The PDK used here is IHP SG13G2 with a modified .lib file: the timing, capacitance and power values were changed, while the .lef, .gds and wire RC files are unchanged. All results below are for the modified .lib, and differ from what the original PDK gives.

**config.mk**
```make
export PLATFORM = ihp-sg13g2
export DESIGN_NAME = decode_issue_scoreboard
export DESIGN_NICKNAME = d
export VERILOG_FILES = /design/src/rtl/decode_issue_scoreboard_pkg.sv /design/src/rtl/decode_issue_scoreboard_operand_check.sv /design/src/rtl/decode_issue_scoreboard.sv
export SDC_FILE = /design/constraint.sdc
export NUM_CORES = 1
export LEC_CHECK = 0
export BUFFER_PORTS_ARGS = -buffer_cell sg13g2_buf_2
export CORE_AREA = 18 18 135 225
export DETAILED_ROUTE_END_ITERATION = 8
export DIE_AREA = 0 0 153 243
export GPL_ROUTABILITY_DRIVEN = 0
export LIB_FILES = /design/modified/sg13g2_stdcell_typ_1p20V_25C.lib
export PLACE_DENSITY = 0.47
export SLEW_MARGIN = 20
export SYNTH_ARGS = -nofsm -noshare
export SYNTH_HDL_FRONTEND = slang
export SYNTH_HIERARCHICAL = 1
export SYNTH_SLANG_ARGS = --single-unit
```
**constraint.sdc**
```tcl
create_clock -name clk -period 1.4 [get_ports clk]
set_input_delay 0.28 -clock clk [delete_from_list [all_inputs] [get_ports clk]]
set_output_delay 0.28 -clock clk [all_outputs]
set_load 0.1 [all_outputs]
```
**src/rtl/decode_issue_scoreboard_pkg.sv**
```systemverilog
// Shared types for the decode/issue scoreboard: the per-stage entry record and
// the forward-select encoding shared by the top and the operand checkers.
package decode_issue_scoreboard_pkg;

   localparam int DEF_NUM_REGS   = 32;
   localparam int DEF_DEPTH      = 3;
   localparam int DEF_ALU_AVAIL  = 2;
   localparam int DEF_LOAD_AVAIL = 3;

   // Storage widths are fixed at the upper bound so the entry struct can live
   // here; narrower register indices and selects are zero-extended into them.
   localparam int MAX_IDX_W = 8;
   localparam int MAX_SEL_W = 4;

   typedef logic [MAX_SEL_W-1:0] fwd_sel_t;

   localparam fwd_sel_t FWD_REGFILE = '0;

   typedef struct packed {
      logic                 valid;
      logic [MAX_IDX_W-1:0] rd;
      logic                 is_load;
   } sb_entry_t;

   localparam sb_entry_t SB_EMPTY = '0;

   // Writers that never produce a visible result are stored invalid so that
   // they can never match a consumer.
   function automatic sb_entry_t make_entry(input logic                 reg_write,
                                            input logic [MAX_IDX_W-1:0] rd,
                                            input logic                 is_load);
      sb_entry_t e;
      e.valid   = reg_write && (rd != '0);
      e.rd      = rd;
      e.is_load = is_load;
      return e;
   endfunction

endpackage

```
**src/rtl/decode_issue_scoreboard_operand_check.sv**
```systemverilog
// One source operand checked against the in-flight writers: reports a hazard
// or names the stage the consumer must forward from once it reaches execute.
module sb_operand_check
   import decode_issue_scoreboard_pkg::*;
#(
   parameter int IDX_W      = 5,
   parameter int DEPTH      = DEF_DEPTH,
   parameter int ALU_AVAIL  = DEF_ALU_AVAIL,
   parameter int LOAD_AVAIL = DEF_LOAD_AVAIL
) (
   input  logic                    [IDX_W-1:0] src,
   input  logic                                src_used,
   input  sb_entry_t [DEPTH:1]                 sb,
   output logic                                hazard,
   output fwd_sel_t                            fwd_sel
);

   logic [MAX_IDX_W-1:0] src_ext;
   assign src_ext = MAX_IDX_W'(src);

   // Walk oldest to youngest so the youngest matching writer overwrites the
   // result. Entry DEPTH is excluded: it writes the register file this cycle.
   always_comb begin
      // NOTE: every output gets a default before the loop; an output left
      // unassigned on some path would infer a latch.
      hazard  = 1'b0;
      fwd_sel = FWD_REGFILE;
      for (int k = DEPTH - 1; k >= 1; k--) begin
         if (src_used && (src_ext != '0) && sb[k].valid && (sb[k].rd == src_ext)) begin
            if ((k + 1) < (sb[k].is_load ? LOAD_AVAIL : ALU_AVAIL)) begin
               hazard  = 1'b1;
               fwd_sel = FWD_REGFILE;
            end else begin
               hazard  = 1'b0;
               fwd_sel = fwd_sel_t'(k + 1);
            end
         end
      end
   end

endmodule

```
**src/rtl/decode_issue_scoreboard.sv**
```systemverilog
// Issue gate between decode and execute: tracks in-flight writers, stalls on
// operand hazards, and issues forwarding selects with a ready/valid handshake.
module decode_issue_scoreboard
   import decode_issue_scoreboard_pkg::*;
#(
   parameter int NUM_REGS     = DEF_NUM_REGS,
   parameter int IDX_W        = $clog2(NUM_REGS),
   parameter int DEPTH        = DEF_DEPTH,
   parameter int ALU_AVAIL    = DEF_ALU_AVAIL,
   parameter int LOAD_AVAIL   = DEF_LOAD_AVAIL,
   parameter int FLUSH_STAGES = 1,
   parameter int SEL_W        = $clog2(DEPTH + 1),
   parameter int CNT_W        = 32
) (
   input  logic             clk,
   input  logic             rst_n,
   input  logic             in_valid,
   output logic             in_ready,
   input  logic [IDX_W-1:0] in_rs1,
   input  logic [IDX_W-1:0] in_rs2,
   input  logic             in_rs1_used,
   input  logic             in_rs2_used,
   input  logic [IDX_W-1:0] in_rd,
   input  logic             in_reg_write,
   input  logic             in_is_load,
   input  logic             flush,
   output logic             out_valid,
   input  logic             out_ready,
   output logic [IDX_W-1:0] out_rd,
   output logic             out_reg_write,
   output logic [SEL_W-1:0] out_fwd1_sel,
   output logic [SEL_W-1:0] out_fwd2_sel,
   output logic [CNT_W-1:0] stall_count_out
);

   sb_entry_t [DEPTH:1] sb_q;
   sb_entry_t [DEPTH:1] sb_live;
   sb_entry_t [DEPTH:1] sb_d;

   logic     hazard1;
   logic     hazard2;
   logic     hazard;
   logic     issue;
   logic     stall_inc;
   fwd_sel_t sel1;
   fwd_sel_t sel2;

   sb_operand_check #(
      .IDX_W      (IDX_W),
      .DEPTH      (DEPTH),
      .ALU_AVAIL  (ALU_AVAIL),
      .LOAD_AVAIL (LOAD_AVAIL)
   ) u_check_rs1 (
      .src      (in_rs1),
      .src_used (in_rs1_used),
      .sb       (sb_q),
      .hazard   (hazard1),
      .fwd_sel  (sel1)
   );

   sb_operand_check #(
      .IDX_W      (IDX_W),
      .DEPTH      (DEPTH),
      .ALU_AVAIL  (ALU_AVAIL),
      .LOAD_AVAIL (LOAD_AVAIL)
   ) u_check_rs2 (
      .src      (in_rs2),
      .src_used (in_rs2_used),
      .sb       (sb_q),
      .hazard   (hazard2),
      .fwd_sel  (sel2)
   );

   assign hazard    = hazard1 | hazard2;
   assign in_ready  = out_ready & ~hazard & ~flush;
   assign issue     = in_valid & in_ready;
   assign stall_inc = in_valid & out_ready & hazard & ~flush;

   // Flushed instructions are killed before the shift, so they never advance
   // into an older stage and cannot be matched again on the next cycle.
   always_comb begin
      sb_live = sb_q;
      if (flush) begin
         for (int k = 1; k <= DEPTH; k++) begin
            if (k <= FLUSH_STAGES) sb_live[k].valid = 1'b0;
         end
      end

      sb_d = sb_live;
      if (out_ready) begin
         for (int k = DEPTH; k >= 2; k--) sb_d[k] = sb_live[k-1];
         sb_d[1] = issue ? make_entry(in_reg_write, MAX_IDX_W'(in_rd), in_is_load) : SB_EMPTY;
      end
   end

   // NOTE: the scoreboard is a handful of flops, not a RAM, so it is reset
   // along with everything else; stale valid bits would cause false stalls.
   always_ff @(posedge clk or negedge rst_n) begin
      if (!rst_n) begin
         sb_q <= '0;
      end else begin
         // NOTE: sequential state is updated only with non-blocking assignments
         // so every flop samples pre-edge values regardless of statement order.
         sb_q <= sb_d;
      end
   end

   // Output register: loads on advance, and also on flush so the killed
   // stage-1 instruction is replaced by a bubble even under back-pressure.
   always_ff @(posedge clk or negedge rst_n) begin
      if (!rst_n) begin
         out_valid     <= 1'b0;
         out_rd        <= '0;
         out_reg_write <= 1'b0;
         out_fwd1_sel  <= '0;
         out_fwd2_sel  <= '0;
      end else if (out_ready || flush) begin
         if (issue) begin
            out_valid     <= 1'b1;
            out_rd        <= in_rd;
            out_reg_write <= in_reg_write;
            out_fwd1_sel  <= SEL_W'(sel1);
            out_fwd2_sel  <= SEL_W'(sel2);
         end else begin
            out_valid     <= 1'b0;
            out_rd        <= '0;
            out_reg_write <= 1'b0;
            out_fwd1_sel  <= '0;
            out_fwd2_sel  <= '0;
         end
      end
   end

   always_ff @(posedge clk or negedge rst_n) begin
      if (!rst_n) begin
         stall_count_out <= '0;
      end else if (stall_inc && (stall_count_out != '1)) begin
         stall_count_out <= stall_count_out + 1'b1;
      end
   end

endmodule

```
**ihp-sg13g2_excerpts/config.mk**
```make
# Some lines of ihp-sg13g2/config.mk
# A value set with ?= is a default, which the design's own settings replace.
export DONT_USE_CELLS += \
sg13g2_lgcp_1 \
sg13g2_sighold \
sg13g2_slgcp_1 \
sg13g2_dfrbp_2
export MIN_ROUTING_LAYER    ?= Metal2
export MAX_ROUTING_LAYER    ?= Metal5
```
**ihp-sg13g2_excerpts/tech.lef**
```lef
# Some lines of ihp-sg13g2/lef/sg13g2_tech.lef
LAYER Metal1
  TYPE ROUTING ;
  DIRECTION HORIZONTAL ;
  PITCH 0.42 ;
  WIDTH 0.16 ;
END Metal1
LAYER Metal2
  TYPE ROUTING ;
  DIRECTION VERTICAL ;
  PITCH 0.48 ;
  WIDTH 0.20 ;
END Metal2
LAYER Metal3
  TYPE ROUTING ;
  DIRECTION HORIZONTAL ;
  PITCH 0.42 ;
  WIDTH 0.20 ;
END Metal3
LAYER Metal4
  TYPE ROUTING ;
  DIRECTION VERTICAL ;
  PITCH 0.48 ;
  WIDTH 0.20 ;
END Metal4
LAYER Metal5
  TYPE ROUTING ;
  DIRECTION HORIZONTAL ;
  PITCH 0.42 ;
  WIDTH 0.20 ;
END Metal5
# Some lines of ihp-sg13g2/lef/sg13g2_stdcell.lef
SITE CoreSite
  CLASS CORE ;
  SIZE 0.48 BY 3.78 ;
END CoreSite
```
**ihp-sg13g2_excerpts/setRC.tcl**
```tcl
# Some lines of ihp-sg13g2/setRC.tcl
# kohm/um and pF/um, for estimates until the routed wires are extracted.
set_layer_rc -layer Metal2 -resistance 2.53519E-03 -capacitance 1.69121E-04
set_layer_rc -layer Metal3 -resistance 1.54329E-03 -capacitance 1.82832E-04
set_layer_rc -layer Metal4 -resistance 6.31424E-04 -capacitance 1.66454E-04
set_layer_rc -layer Metal5 -resistance 6.84051E-04 -capacitance 8.57431E-05
set_wire_rc -signal -resistance 2.07259E-03 -capacitance 1.73072E-04
set_wire_rc -clock -resistance 2.48603E-03 -capacitance 1.44812E-04
```
**ihp-sg13g2_excerpts/modified/cells.lib**
```liberty
/* modified .lib: these are not the original PDK's values */
/* Excerpt of the modified library that the flow read. Cells: for some kinds of gate, the type with
   the most instances after synthesis. It also covers part of the worst setup path after layout.
   Some of that path's arcs have their delay table, with only the index points near the path's slews
   and loads. Of an arc's conditions, only those that set its delay on the path are kept. Further
   tables are examples, with their first few index points only. Everything else is left out. */
/* /design/modified/sg13g2_stdcell_typ_1p20V_25C.lib (modified) */
library (sg13g2_stdcell_typ_1p20V_25C) {
  delay_model : table_lookup;
  capacitive_load_unit (1,pf);
  leakage_power_unit : "1pW";
  time_unit : "1ns";
  voltage_unit : "1V";
  nom_voltage : 1.2;
  power_lut_template (POWER_7x7ds1) {
    variable_1 : input_transition_time;
    variable_2 : total_output_net_capacitance;
  }
  lu_table_template (TIMING_DELAY_7x7ds1) {
    variable_1 : input_net_transition;
    variable_2 : total_output_net_capacitance;
  }
  power_lut_template (passive_POWER_7x1ds1) {
    variable_1 : input_transition_time;
  }
  cell (sg13g2_a22oi_1) {
    area : 10.8486;
    cell_leakage_power : 56.9346;
    pin (Y) {
      direction : "output";
      function : "!((A1*A2)+(B1*B2))";
      max_capacitance : 0.3;
      timing () {
        related_pin : "A1";
        timing_sense : negative_unate;
        timing_type : combinational;
        cell_rise (TIMING_DELAY_7x7ds1) {
          index_1 ("0.0186, 0.0966, 0.174");
          index_2 ("0.001, 0.0234");
          values ( \
            "0.0513715, 0.176272", \
            "0.0779266, 0.207913", \
            "0.093718, 0.23425" \
          );
        }
      }
    }
    pin (A1) {
      direction : "input";
      capacitance : 0.00251392;
    }
    pin (A2) {
      direction : "input";
      capacitance : 0.00250751;
    }
    pin (B1) {
      direction : "input";
      capacitance : 0.00246067;
    }
    pin (B2) {
      direction : "input";
      capacitance : 0.00244247;
    }
  }
  cell (sg13g2_and2_1) {
    area : 9.072;
    cell_leakage_power : 82.566;
    pin (X) {
      direction : "output";
      function : "(A*B)";
      max_capacitance : 0.3;
      timing () {
        related_pin : "A";
        timing_sense : positive_unate;
        timing_type : combinational;
        cell_rise (TIMING_DELAY_7x7ds1) {
          index_1 ("0.0966, 0.174, 0.3294");
          index_2 ("0.001, 0.0234");
          values ( \
            "0.0807595, 0.137961", \
            "0.098081, 0.15596", \
            "0.122562, 0.182833" \
          );
        }
      }
    }
    pin (A) {
      direction : "input";
      capacitance : 0.00180522;
    }
    pin (B) {
      direction : "input";
      capacitance : 0.00180065;
    }
  }
  cell (sg13g2_buf_1) {
    area : 7.2576;
    cell_leakage_power : 51.849;
    pin (X) {
      direction : "output";
      function : "A";
      max_capacitance : 0.3;
    }
    pin (A) {
      direction : "input";
      capacitance : 0.00221812;
    }
  }
  cell (sg13g2_buf_8) {
    area : 23.5872;
    pin (X) {
      direction : "output";
      function : "A";
      max_capacitance : 2.4;
      timing () {
        related_pin : "A";
        timing_sense : positive_unate;
        timing_type : combinational;
        cell_rise (TIMING_DELAY_7x7ds1) {
          index_1 ("0.0186, 0.0966");
          index_2 ("0.001, 0.1872, 0.312");
          values ( \
            "0.0374332, 0.0862364, 0.115627", \
            "0.0627646, 0.112356, 0.141647" \
          );
        }
      }
    }
    pin (A) {
      direction : "input";
      capacitance : 0.00839446;
    }
  }
  cell (sg13g2_dfrbpq_1) {
    area : 48.9888;
    cell_leakage_power : 428.833;
    pin (Q) {
      direction : "output";
      function : "IQ";
      max_capacitance : 0.3;
      timing () {
        related_pin : "CLK";
        timing_sense : non_unate;
        timing_type : rising_edge;
        cell_rise (TIMING_DELAY_7x7ds1) {
          index_1 ("0.0186, 0.0966, 0.174");
          index_2 ("0.001, 0.0234, 0.039");
          values ( \
            "0.168817, 0.23928, 0.286062", \
            "0.209394, 0.280478, 0.327385", \
            "0.237116, 0.30807, 0.354965" \
          );
        }
      }
    }
    pin (CLK) {
      direction : "input";
      capacitance : 0.00271429;
      internal_power () {
        rise_power (passive_POWER_7x1ds1) {
          index_1 ("0.0186, 0.0966");
          values ( \
            "0.0104945, 0.0101275" \
          );
        }
      }
    }
    pin (D) {
      direction : "input";
      capacitance : 0.00139123;
    }
    pin (RESET_B) {
      direction : "input";
      capacitance : 0.00498493;
    }
    ff (IQ,IQN) {
      clear : "RESET_B'";
      clocked_on : "CLK";
      next_state : "D";
    }
  }
  cell (sg13g2_inv_1) {
    area : 5.4432;
    cell_leakage_power : 29.6115;
    pin (Y) {
      direction : "output";
      function : "!(A)";
      max_capacitance : 0.3;
      timing () {
        related_pin : "A";
        timing_sense : negative_unate;
        timing_type : combinational;
        cell_rise (TIMING_DELAY_7x7ds1) {
          index_1 ("0.0186, 0.0966");
          index_2 ("0.001, 0.0234, 0.039");
          values ( \
            "0.0201534, 0.083199, 0.125574", \
            "0.0390367, 0.124831, 0.168895" \
          );
        }
      }
    }
    pin (A) {
      direction : "input";
      capacitance : 0.00275275;
    }
  }
  cell (sg13g2_mux2_1) {
    area : 18.144;
    cell_leakage_power : 169.974;
    pin (X) {
      direction : "output";
      function : "(!S*A0)+(S*A1)";
      max_capacitance : 0.3;
      timing () {
        related_pin : "S";
        timing_sense : negative_unate;
        timing_type : combinational;
        when : "(A0 * !A1)";
        cell_fall (TIMING_DELAY_7x7ds1) {
          index_1 ("0.0186, 0.0966, 0.174");
          index_2 ("0.001, 0.0234, 0.039");
          values ( \
            "0.106727, 0.157607, 0.185424", \
            "0.132434, 0.183258, 0.211169", \
            "0.148815, 0.199548, 0.227574" \
          );
        }
      }
      internal_power () {
        related_pin : "S";
        rise_power (POWER_7x7ds1) {
          index_1 ("0.0186, 0.0966, 0.174");
          index_2 ("0.001, 0.0234");
          values ( \
            "0.0123444, 0.012862", \
            "0.0122202, 0.0127116", \
            "0.0121778, 0.0125728" \
          );
        }
      }
    }
    pin (A0) {
      direction : "input";
      capacitance : 0.00189077;
    }
    pin (A1) {
      direction : "input";
      capacitance : 0.00196153;
    }
    pin (S) {
      direction : "input";
      capacitance : 0.00343421;
    }
  }
  cell (sg13g2_nand3_1) {
    area : 9.072;
    cell_leakage_power : 45.3361;
    pin (Y) {
      direction : "output";
      function : "!(A*B*C)";
      max_capacitance : 0.3;
    }
    pin (A) {
      direction : "input";
      capacitance : 0.0025342;
    }
    pin (B) {
      direction : "input";
      capacitance : 0.00264835;
    }
    pin (C) {
      direction : "input";
      capacitance : 0.00262167;
    }
  }
  cell (sg13g2_nand4_1) {
    area : 10.8864;
    pin (Y) {
      direction : "output";
      function : "!(A*B*C*D)";
      max_capacitance : 0.3;
      timing () {
        related_pin : "C";
        timing_sense : negative_unate;
        timing_type : combinational;
        cell_fall (TIMING_DELAY_7x7ds1) {
          index_1 ("0.0186, 0.0966, 0.174");
          index_2 ("0.001, 0.0234");
          values ( \
            "0.0562247, 0.182551", \
            "0.0744364, 0.203842", \
            "0.0871617, 0.222351" \
          );
        }
      }
    }
    pin (A) {
      direction : "input";
      capacitance : 0.00252651;
    }
    pin (B) {
      direction : "input";
      capacitance : 0.0026491;
    }
    pin (C) {
      direction : "input";
      capacitance : 0.00266558;
    }
    pin (D) {
      direction : "input";
      capacitance : 0.00263942;
    }
  }
  cell (sg13g2_nor2b_1) {
    area : 9.072;
    cell_leakage_power : 74.2471;
    pin (Y) {
      direction : "output";
      function : "!(A+!B_N)";
      max_capacitance : 0.3;
    }
    pin (A) {
      direction : "input";
      capacitance : 0.00239725;
    }
    pin (B_N) {
      direction : "input";
      capacitance : 0.00185806;
    }
  }
  cell (sg13g2_nor3_2) {
    area : 16.3296;
    pin (Y) {
      direction : "output";
      function : "!(A+B+C)";
      max_capacitance : 0.6;
      timing () {
        related_pin : "A";
        timing_sense : negative_unate;
        timing_type : combinational;
        cell_rise (TIMING_DELAY_7x7ds1) {
          index_1 ("0.0186, 0.0966");
          index_2 ("0.001, 0.0468");
          values ( \
            "0.0558563, 0.21961", \
            "0.0759123, 0.241497" \
          );
        }
      }
    }
    pin (A) {
      direction : "input";
      capacitance : 0.00472295;
    }
    pin (B) {
      direction : "input";
      capacitance : 0.00471648;
    }
    pin (C) {
      direction : "input";
      capacitance : 0.00456892;
    }
  }
  cell (sg13g2_o21ai_1) {
    area : 9.072;
    cell_leakage_power : 84.8488;
    pin (Y) {
      direction : "output";
      function : "!((A1+A2)*B1)";
      max_capacitance : 0.3;
      timing () {
        related_pin : "A1";
        timing_sense : negative_unate;
        timing_type : combinational;
        cell_rise (TIMING_DELAY_7x7ds1) {
          index_1 ("0.0186, 0.0966, 0.174");
          index_2 ("0.001, 0.0234");
          values ( \
            "0.051468, 0.172193", \
            "0.0734182, 0.197145", \
            "0.0876907, 0.218499" \
          );
        }
      }
    }
    pin (A1) {
      direction : "input";
      capacitance : 0.00232637;
    }
    pin (A2) {
      direction : "input";
      capacitance : 0.00230501;
    }
    pin (B1) {
      direction : "input";
      capacitance : 0.00221464;
    }
  }
  cell (sg13g2_or4_1) {
    area : 14.5152;
    cell_leakage_power : 103.01;
    pin (X) {
      direction : "output";
      function : "(A+B+C+D)";
      max_capacitance : 0.3;
      timing () {
        related_pin : "C";
        timing_sense : positive_unate;
        timing_type : combinational;
        cell_fall (TIMING_DELAY_7x7ds1) {
          index_1 ("0.0186, 0.0966, 0.174");
          index_2 ("0.001, 0.0234, 0.039");
          values ( \
            "0.13964, 0.212417, 0.247524", \
            "0.161167, 0.23448, 0.269445", \
            "0.179114, 0.253145, 0.288153" \
          );
        }
      }
    }
    pin (A) {
      direction : "input";
      capacitance : 0.00207028;
    }
    pin (B) {
      direction : "input";
      capacitance : 0.00199772;
    }
    pin (C) {
      direction : "input";
      capacitance : 0.00197151;
    }
    pin (D) {
      direction : "input";
      capacitance : 0.00190583;
    }
  }
  cell (sg13g2_tielo) {
    area : 7.2576;
    cell_leakage_power : 24.8746;
    pin (L_LO) {
      direction : "output";
      function : "0";
    }
  }
  cell (sg13g2_xnor2_1) {
    area : 14.5152;
    cell_leakage_power : 148.023;
    pin (Y) {
      direction : "output";
      function : "!(A^B)";
      max_capacitance : 0.3;
      timing () {
        related_pin : "B";
        timing_sense : positive_unate;
        timing_type : combinational;
        when : "A";
        cell_rise (TIMING_DELAY_7x7ds1) {
          index_1 ("0.0186, 0.0966, 0.174");
          index_2 ("0.001, 0.0234");
          values ( \
            "0.0551382, 0.109266", \
            "0.0812681, 0.136616", \
            "0.09856, 0.154632" \
          );
        }
      }
      internal_power () {
        related_pin : "B";
        rise_power (POWER_7x7ds1) {
          index_1 ("0.0186, 0.0966, 0.174");
          index_2 ("0.001, 0.0234");
          values ( \
            "0.0102615, 0.0102189", \
            "0.00982654, 0.0100299", \
            "0.00983373, 0.0100479" \
          );
        }
      }
    }
    pin (A) {
      direction : "input";
      capacitance : 0.004385;
    }
    pin (B) {
      direction : "input";
      capacitance : 0.00396888;
    }
  }
}
```
# results with the modified .lib
The excerpt's cells in the synthesized netlist

Instances and area:

| cell type                     | number | area (um^2) |
|---|---|---|
| dfrbpq_1                      | 64     | 3,135.3 |
| inv_1                         | 27     | 147.0 |
| xnor2_1                       | 23     | 333.8 |
| mux2_1                        | 18     | 326.6 |
| nand3_1                       | 14     | 127.0 |
| buf_1                         | 13     | 94.3 |
| nand4_1                       | 12     | 130.6 |
| a22oi_1                       | 12     | 130.2 |
| nor2b_1                       | 11     | 99.8 |
| and2_1                        | 10     | 90.7 |
| or4_1                         | 8      | 116.1 |
| o21ai_1                       | 5      | 45.4 |
| tielo                         | 3      | 21.8 |
| nor3_2                        | 1      | 16.3 |
| types not in the excerpt (14) | 94     | 1,023.3 |
| total                         | 315    | 5,838.3 |

Worst setup path after layout, arc by arc

Loads are pin plus wire capacitance. Wire resistance can move a delay away from a plain table lookup.

Path kind: register -> register
Clock arrival at the launching flip-flop: 0.1132 ns

Arc by arc:

| cell type | arc      | edge in and out | wire delay to the input (ns) | slew at the input (ns) | output load (pF) | arc delay (ns) |
|---|---|---|---|---|---|---|
| dfrbpq_1  | CLK to Q | rise to rise    | 0.0000                       | 0.0198                 | 0.0096           | 0.1964 |
| buf_8     | A to X   | rise to rise    | 0.0001                       | 0.0524                 | 0.0201           | 0.0534 |
| xnor2_1   | B to Y   | rise to rise    | 0.0003                       | 0.0166                 | 0.0034           | 0.0602 |
| nand4_1   | C to Y   | rise to fall    | 0.0000                       | 0.0465                 | 0.0060           | 0.0914 |
| nor4_2    | A to Y   | fall to rise    | 0.0001                       | 0.0742                 | 0.0085           | 0.1395 |
| and2_1    | A to X   | rise to rise    | 0.0001                       | 0.1056                 | 0.0100           | 0.1058 |
| nor2_2    | B to Y   | rise to fall    | 0.0002                       | 0.0443                 | 0.0082           | 0.0296 |
| or4_1     | C to X   | fall to fall    | 0.0001                       | 0.0230                 | 0.0149           | 0.1858 |
| nor3_2    | A to Y   | fall to rise    | 0.0003                       | 0.0677                 | 0.0154           | 0.1200 |
| and4_1    | C to X   | rise to rise    | 0.0003                       | 0.1100                 | 0.0108           | 0.1676 |
| mux2_1    | S to X   | rise to fall    | 0.0001                       | 0.0551                 | 0.0024           | 0.1218 |

Arrival: 1.3863 ns
Data required time: 1.3891 ns
Path slack: 0.0028 ns

# results with the modified .lib
==> results_dict.tcl <==
set metrics [dict create \
    crit_type "reg -> reg" \
    antenna_found_initial 0 \
    critPathMaxStageDelay_ns 0.20 \
    tightest_slew_ns 0.322 \
    num-nets-final 450 \
    die_height_um 243 \
    worstReg2RegStart "sb_live[3]$_DFFE_PN0P_" \
    clock_latency_ns 0.11 \
    timing.final.hold_violations 0 \
    crit_end "stall_count_out[30]$_DFFE_PN0P_" \
    clk_pin_slew_worst_paths_ns 0.02 \
    grt_pass1_vias 2518 \
    dr.pass1.iters 4 \
    dieArea_sq_um 37200 \
    crit_arrival_ns 1.39 \
    pwr-share-seq_pct 64.6 \
    dp_hpwl_mm 9.86 \
    p_comb_share_pct 6.3 \
    p_leak_uw 0.487 \
    initial_utilization_pct 22.1 \
    final_cell_mix "buf_2, dfrbpq_1, buf_1, inv_1, xnor2_1" \
    overflow 0 \
    placed_area_sq_um 6280 \
    num_vias 2491 \
    drtAntennaViolNets 0 \
    cap_violations 0 \
    max-clock-path-buffers 2 \
    reg2reg_depth 10 \
    wl_per_cell_um 28.7 \
    layout_commonest_cell "buf_2" \
    drt_iter0_drc 88 \
    r2r_setup_slack_ns 0.003 \
    fin_util_pct 28.3 \
    grt_pass1_wl_mm 18.1 \
    cts.sinks 56 \
    slew_headroom_pct 87.2 \
    cts_hold_buf 0 \
    io_buffers 67 \
    vias_per_cell 5.78 \
    root_buffer "buf_8" \
    antenna_cells 0 \
    drv_fanout 0 \
    syn_avg_cell_area_sq_um 17.9 \
    numCtsBuffers 9 \
    rsz0062_at_grt "true" \
    netlist_instances 293 \
    drc 0 \
    hp-class "reg -> reg" \
    cp_max_fo 3 \
    slew_violations 0 \
    reg2reg_to "stall_count_out[30]$_DFFE_PN0P_" \
    worstSetupEndpointType "flop" \
    syn_area_sq_um 5260 \
    cts-htree-levels 3 \
    max-vdd-ir-drop_mv 5.88 \
    rows 54 \
    die_x_um 153 \
    grtUsageTotal_pct 4.53 \
    clock.fmax_ghz 0.716 \
    p_sw_share_pct 16.4 \
    period_minus_slack_ns 1.40 \
    crit_required_ns 1.39 \
    yosysWarnings 5 \
    final-setup-viol-count 0 \
    nFillCells 1644 \
    powerDensity_nw_per_um2 479 \
    num_io_pins 68 \
    crit_chain "buf_8 -> xnor2_1 -> nand4_1 -> nor4_2 -> and2_1 -> nor2_2 -> or4_1 -> nor3_2 -> and4_1 -> mux2_1" \
    clock_skew_ns 0.00215 \
    intPower_uw 2700 \
    tap_cells 0 \
    clock_power_share_pct 29.1 \
    wl_mm 12.4 \
    coreArea_sq_um 23800 \
    tns_ns 0 \
    status "complete, no violations" \
    crit_path_start_kind "flop" \
    area_growth_pct 28.2 \
    switching_power_uw 528 \
    cts_tree "built" \
    drive_gt1_share_pct 27.4 \
    worstSetupStartpoint "sb_live[3]$_DFFE_PN0P_" \
    grt_max_degree 9 \
    final_cell_area_sq_um 6740 \
    fin_crit_sh_pct 99.8 \
    crit_slowest_cell "dfrbpq_1" \
    whs_ns 0.286 \
]
[state kept, by name (all words and copies together), names as in the netlist]
register / cells
out_reg_write: 1
sb_live: 12
out_fwd2_sel: 2
out_fwd1_sel: 2
out_rd: 5
stall_count_out: 32
sb_q: 1
out_valid: 1
[through the flow]
step / std cells / power, uW / setup slack, ns
5_1_grt: 431 / 3340 / -0.105
3_3_place_gp: 406 / 2300 / -0.137
6_report: 431 / 3230 / 0.00278
2_1_floorplan: 304 / 2200 / -0.0741
4_1_cts: 424 / 3270 / 0.00681
3_5_place_dp: 406 / 2300 / -0.171
[routing by layer]
layer | routed length [um] | vias to the layer above | global-route usage, %
Metal5 | 0 | - | 0
Metal3 | 5580 | 40 | 7.09
Metal4 | 145 | 0 | 0
Metal2 | 6650 | 1123 | 11.6
Metal1 | - | 1328 | -
[power groups by stage]
stage / combinational [uW] / sequential, uW / clock [uW]
floorplan: 77.1 / 2120 / 0
global placement: 204 / 2100 / 0
detailed placement: 205 / 2100 / 0
CTS: 206 / 2090 / 974
global route: 221 / 2090 / 1030
finish: 204 / 2090 / 941
[worst min path at each step]
stage                                          startpoint                               to  depth (start not counted)  slack (ns)
after floorplan                         sb_q[9]$_DFF_PN0_                sb_q[9]$_DFF_PN0_                          2        0.27
after global placement    stall_count_out[18]$_DFFE_PN0P_  stall_count_out[18]$_DFFE_PN0P_                          1        0.27
after detailed placement  stall_count_out[18]$_DFFE_PN0P_  stall_count_out[18]$_DFFE_PN0P_                          1        0.28
after CTS                                    in_reg_write                sb_q[9]$_DFF_PN0_                          3        0.28
after global routing                         in_reg_write                sb_q[9]$_DFF_PN0_                          3        0.29
final                     stall_count_out[17]$_DFFE_PN0P_  stall_count_out[17]$_DFFE_PN0P_                          1        0.29
[critical path, delay by kind of cell (launching register included)]
kind	cells	cell delay, ns
flip-flops	1	0.20
XOR/XNOR	1	0.06
AND/OR/NAND/NOR	7	0.85
buffers and inverters	1	0.05
multiplexers	1	0.12
[cell type report]
| type | count | area (sq um) | share of cell area, % |
|---|---|---|---|
| Sequential cell | 56 | 2750 | 40.9 |
| Multi-Input combinational cell | 199 | 2400 | 35.5 |
| Timing Repair Buffer | 121 | 1090 | 16.2 |
| Clock buffer | 16 | 263 | 3.90 |
| Inverter | 27 | 147 | 2.18 |
| Tie cell | 12 | 87.1 | 1.29 |
[what timing repair did]
item                                    in CTS  in global routing
pin swaps                                    3                 21
cloned                                       0                  0
setup buffers                                2                  7
resized for setup                            2                 24
endpoints found under the setup margin      24                 26
Note: power is estimated with default switching activity, not from simulation.
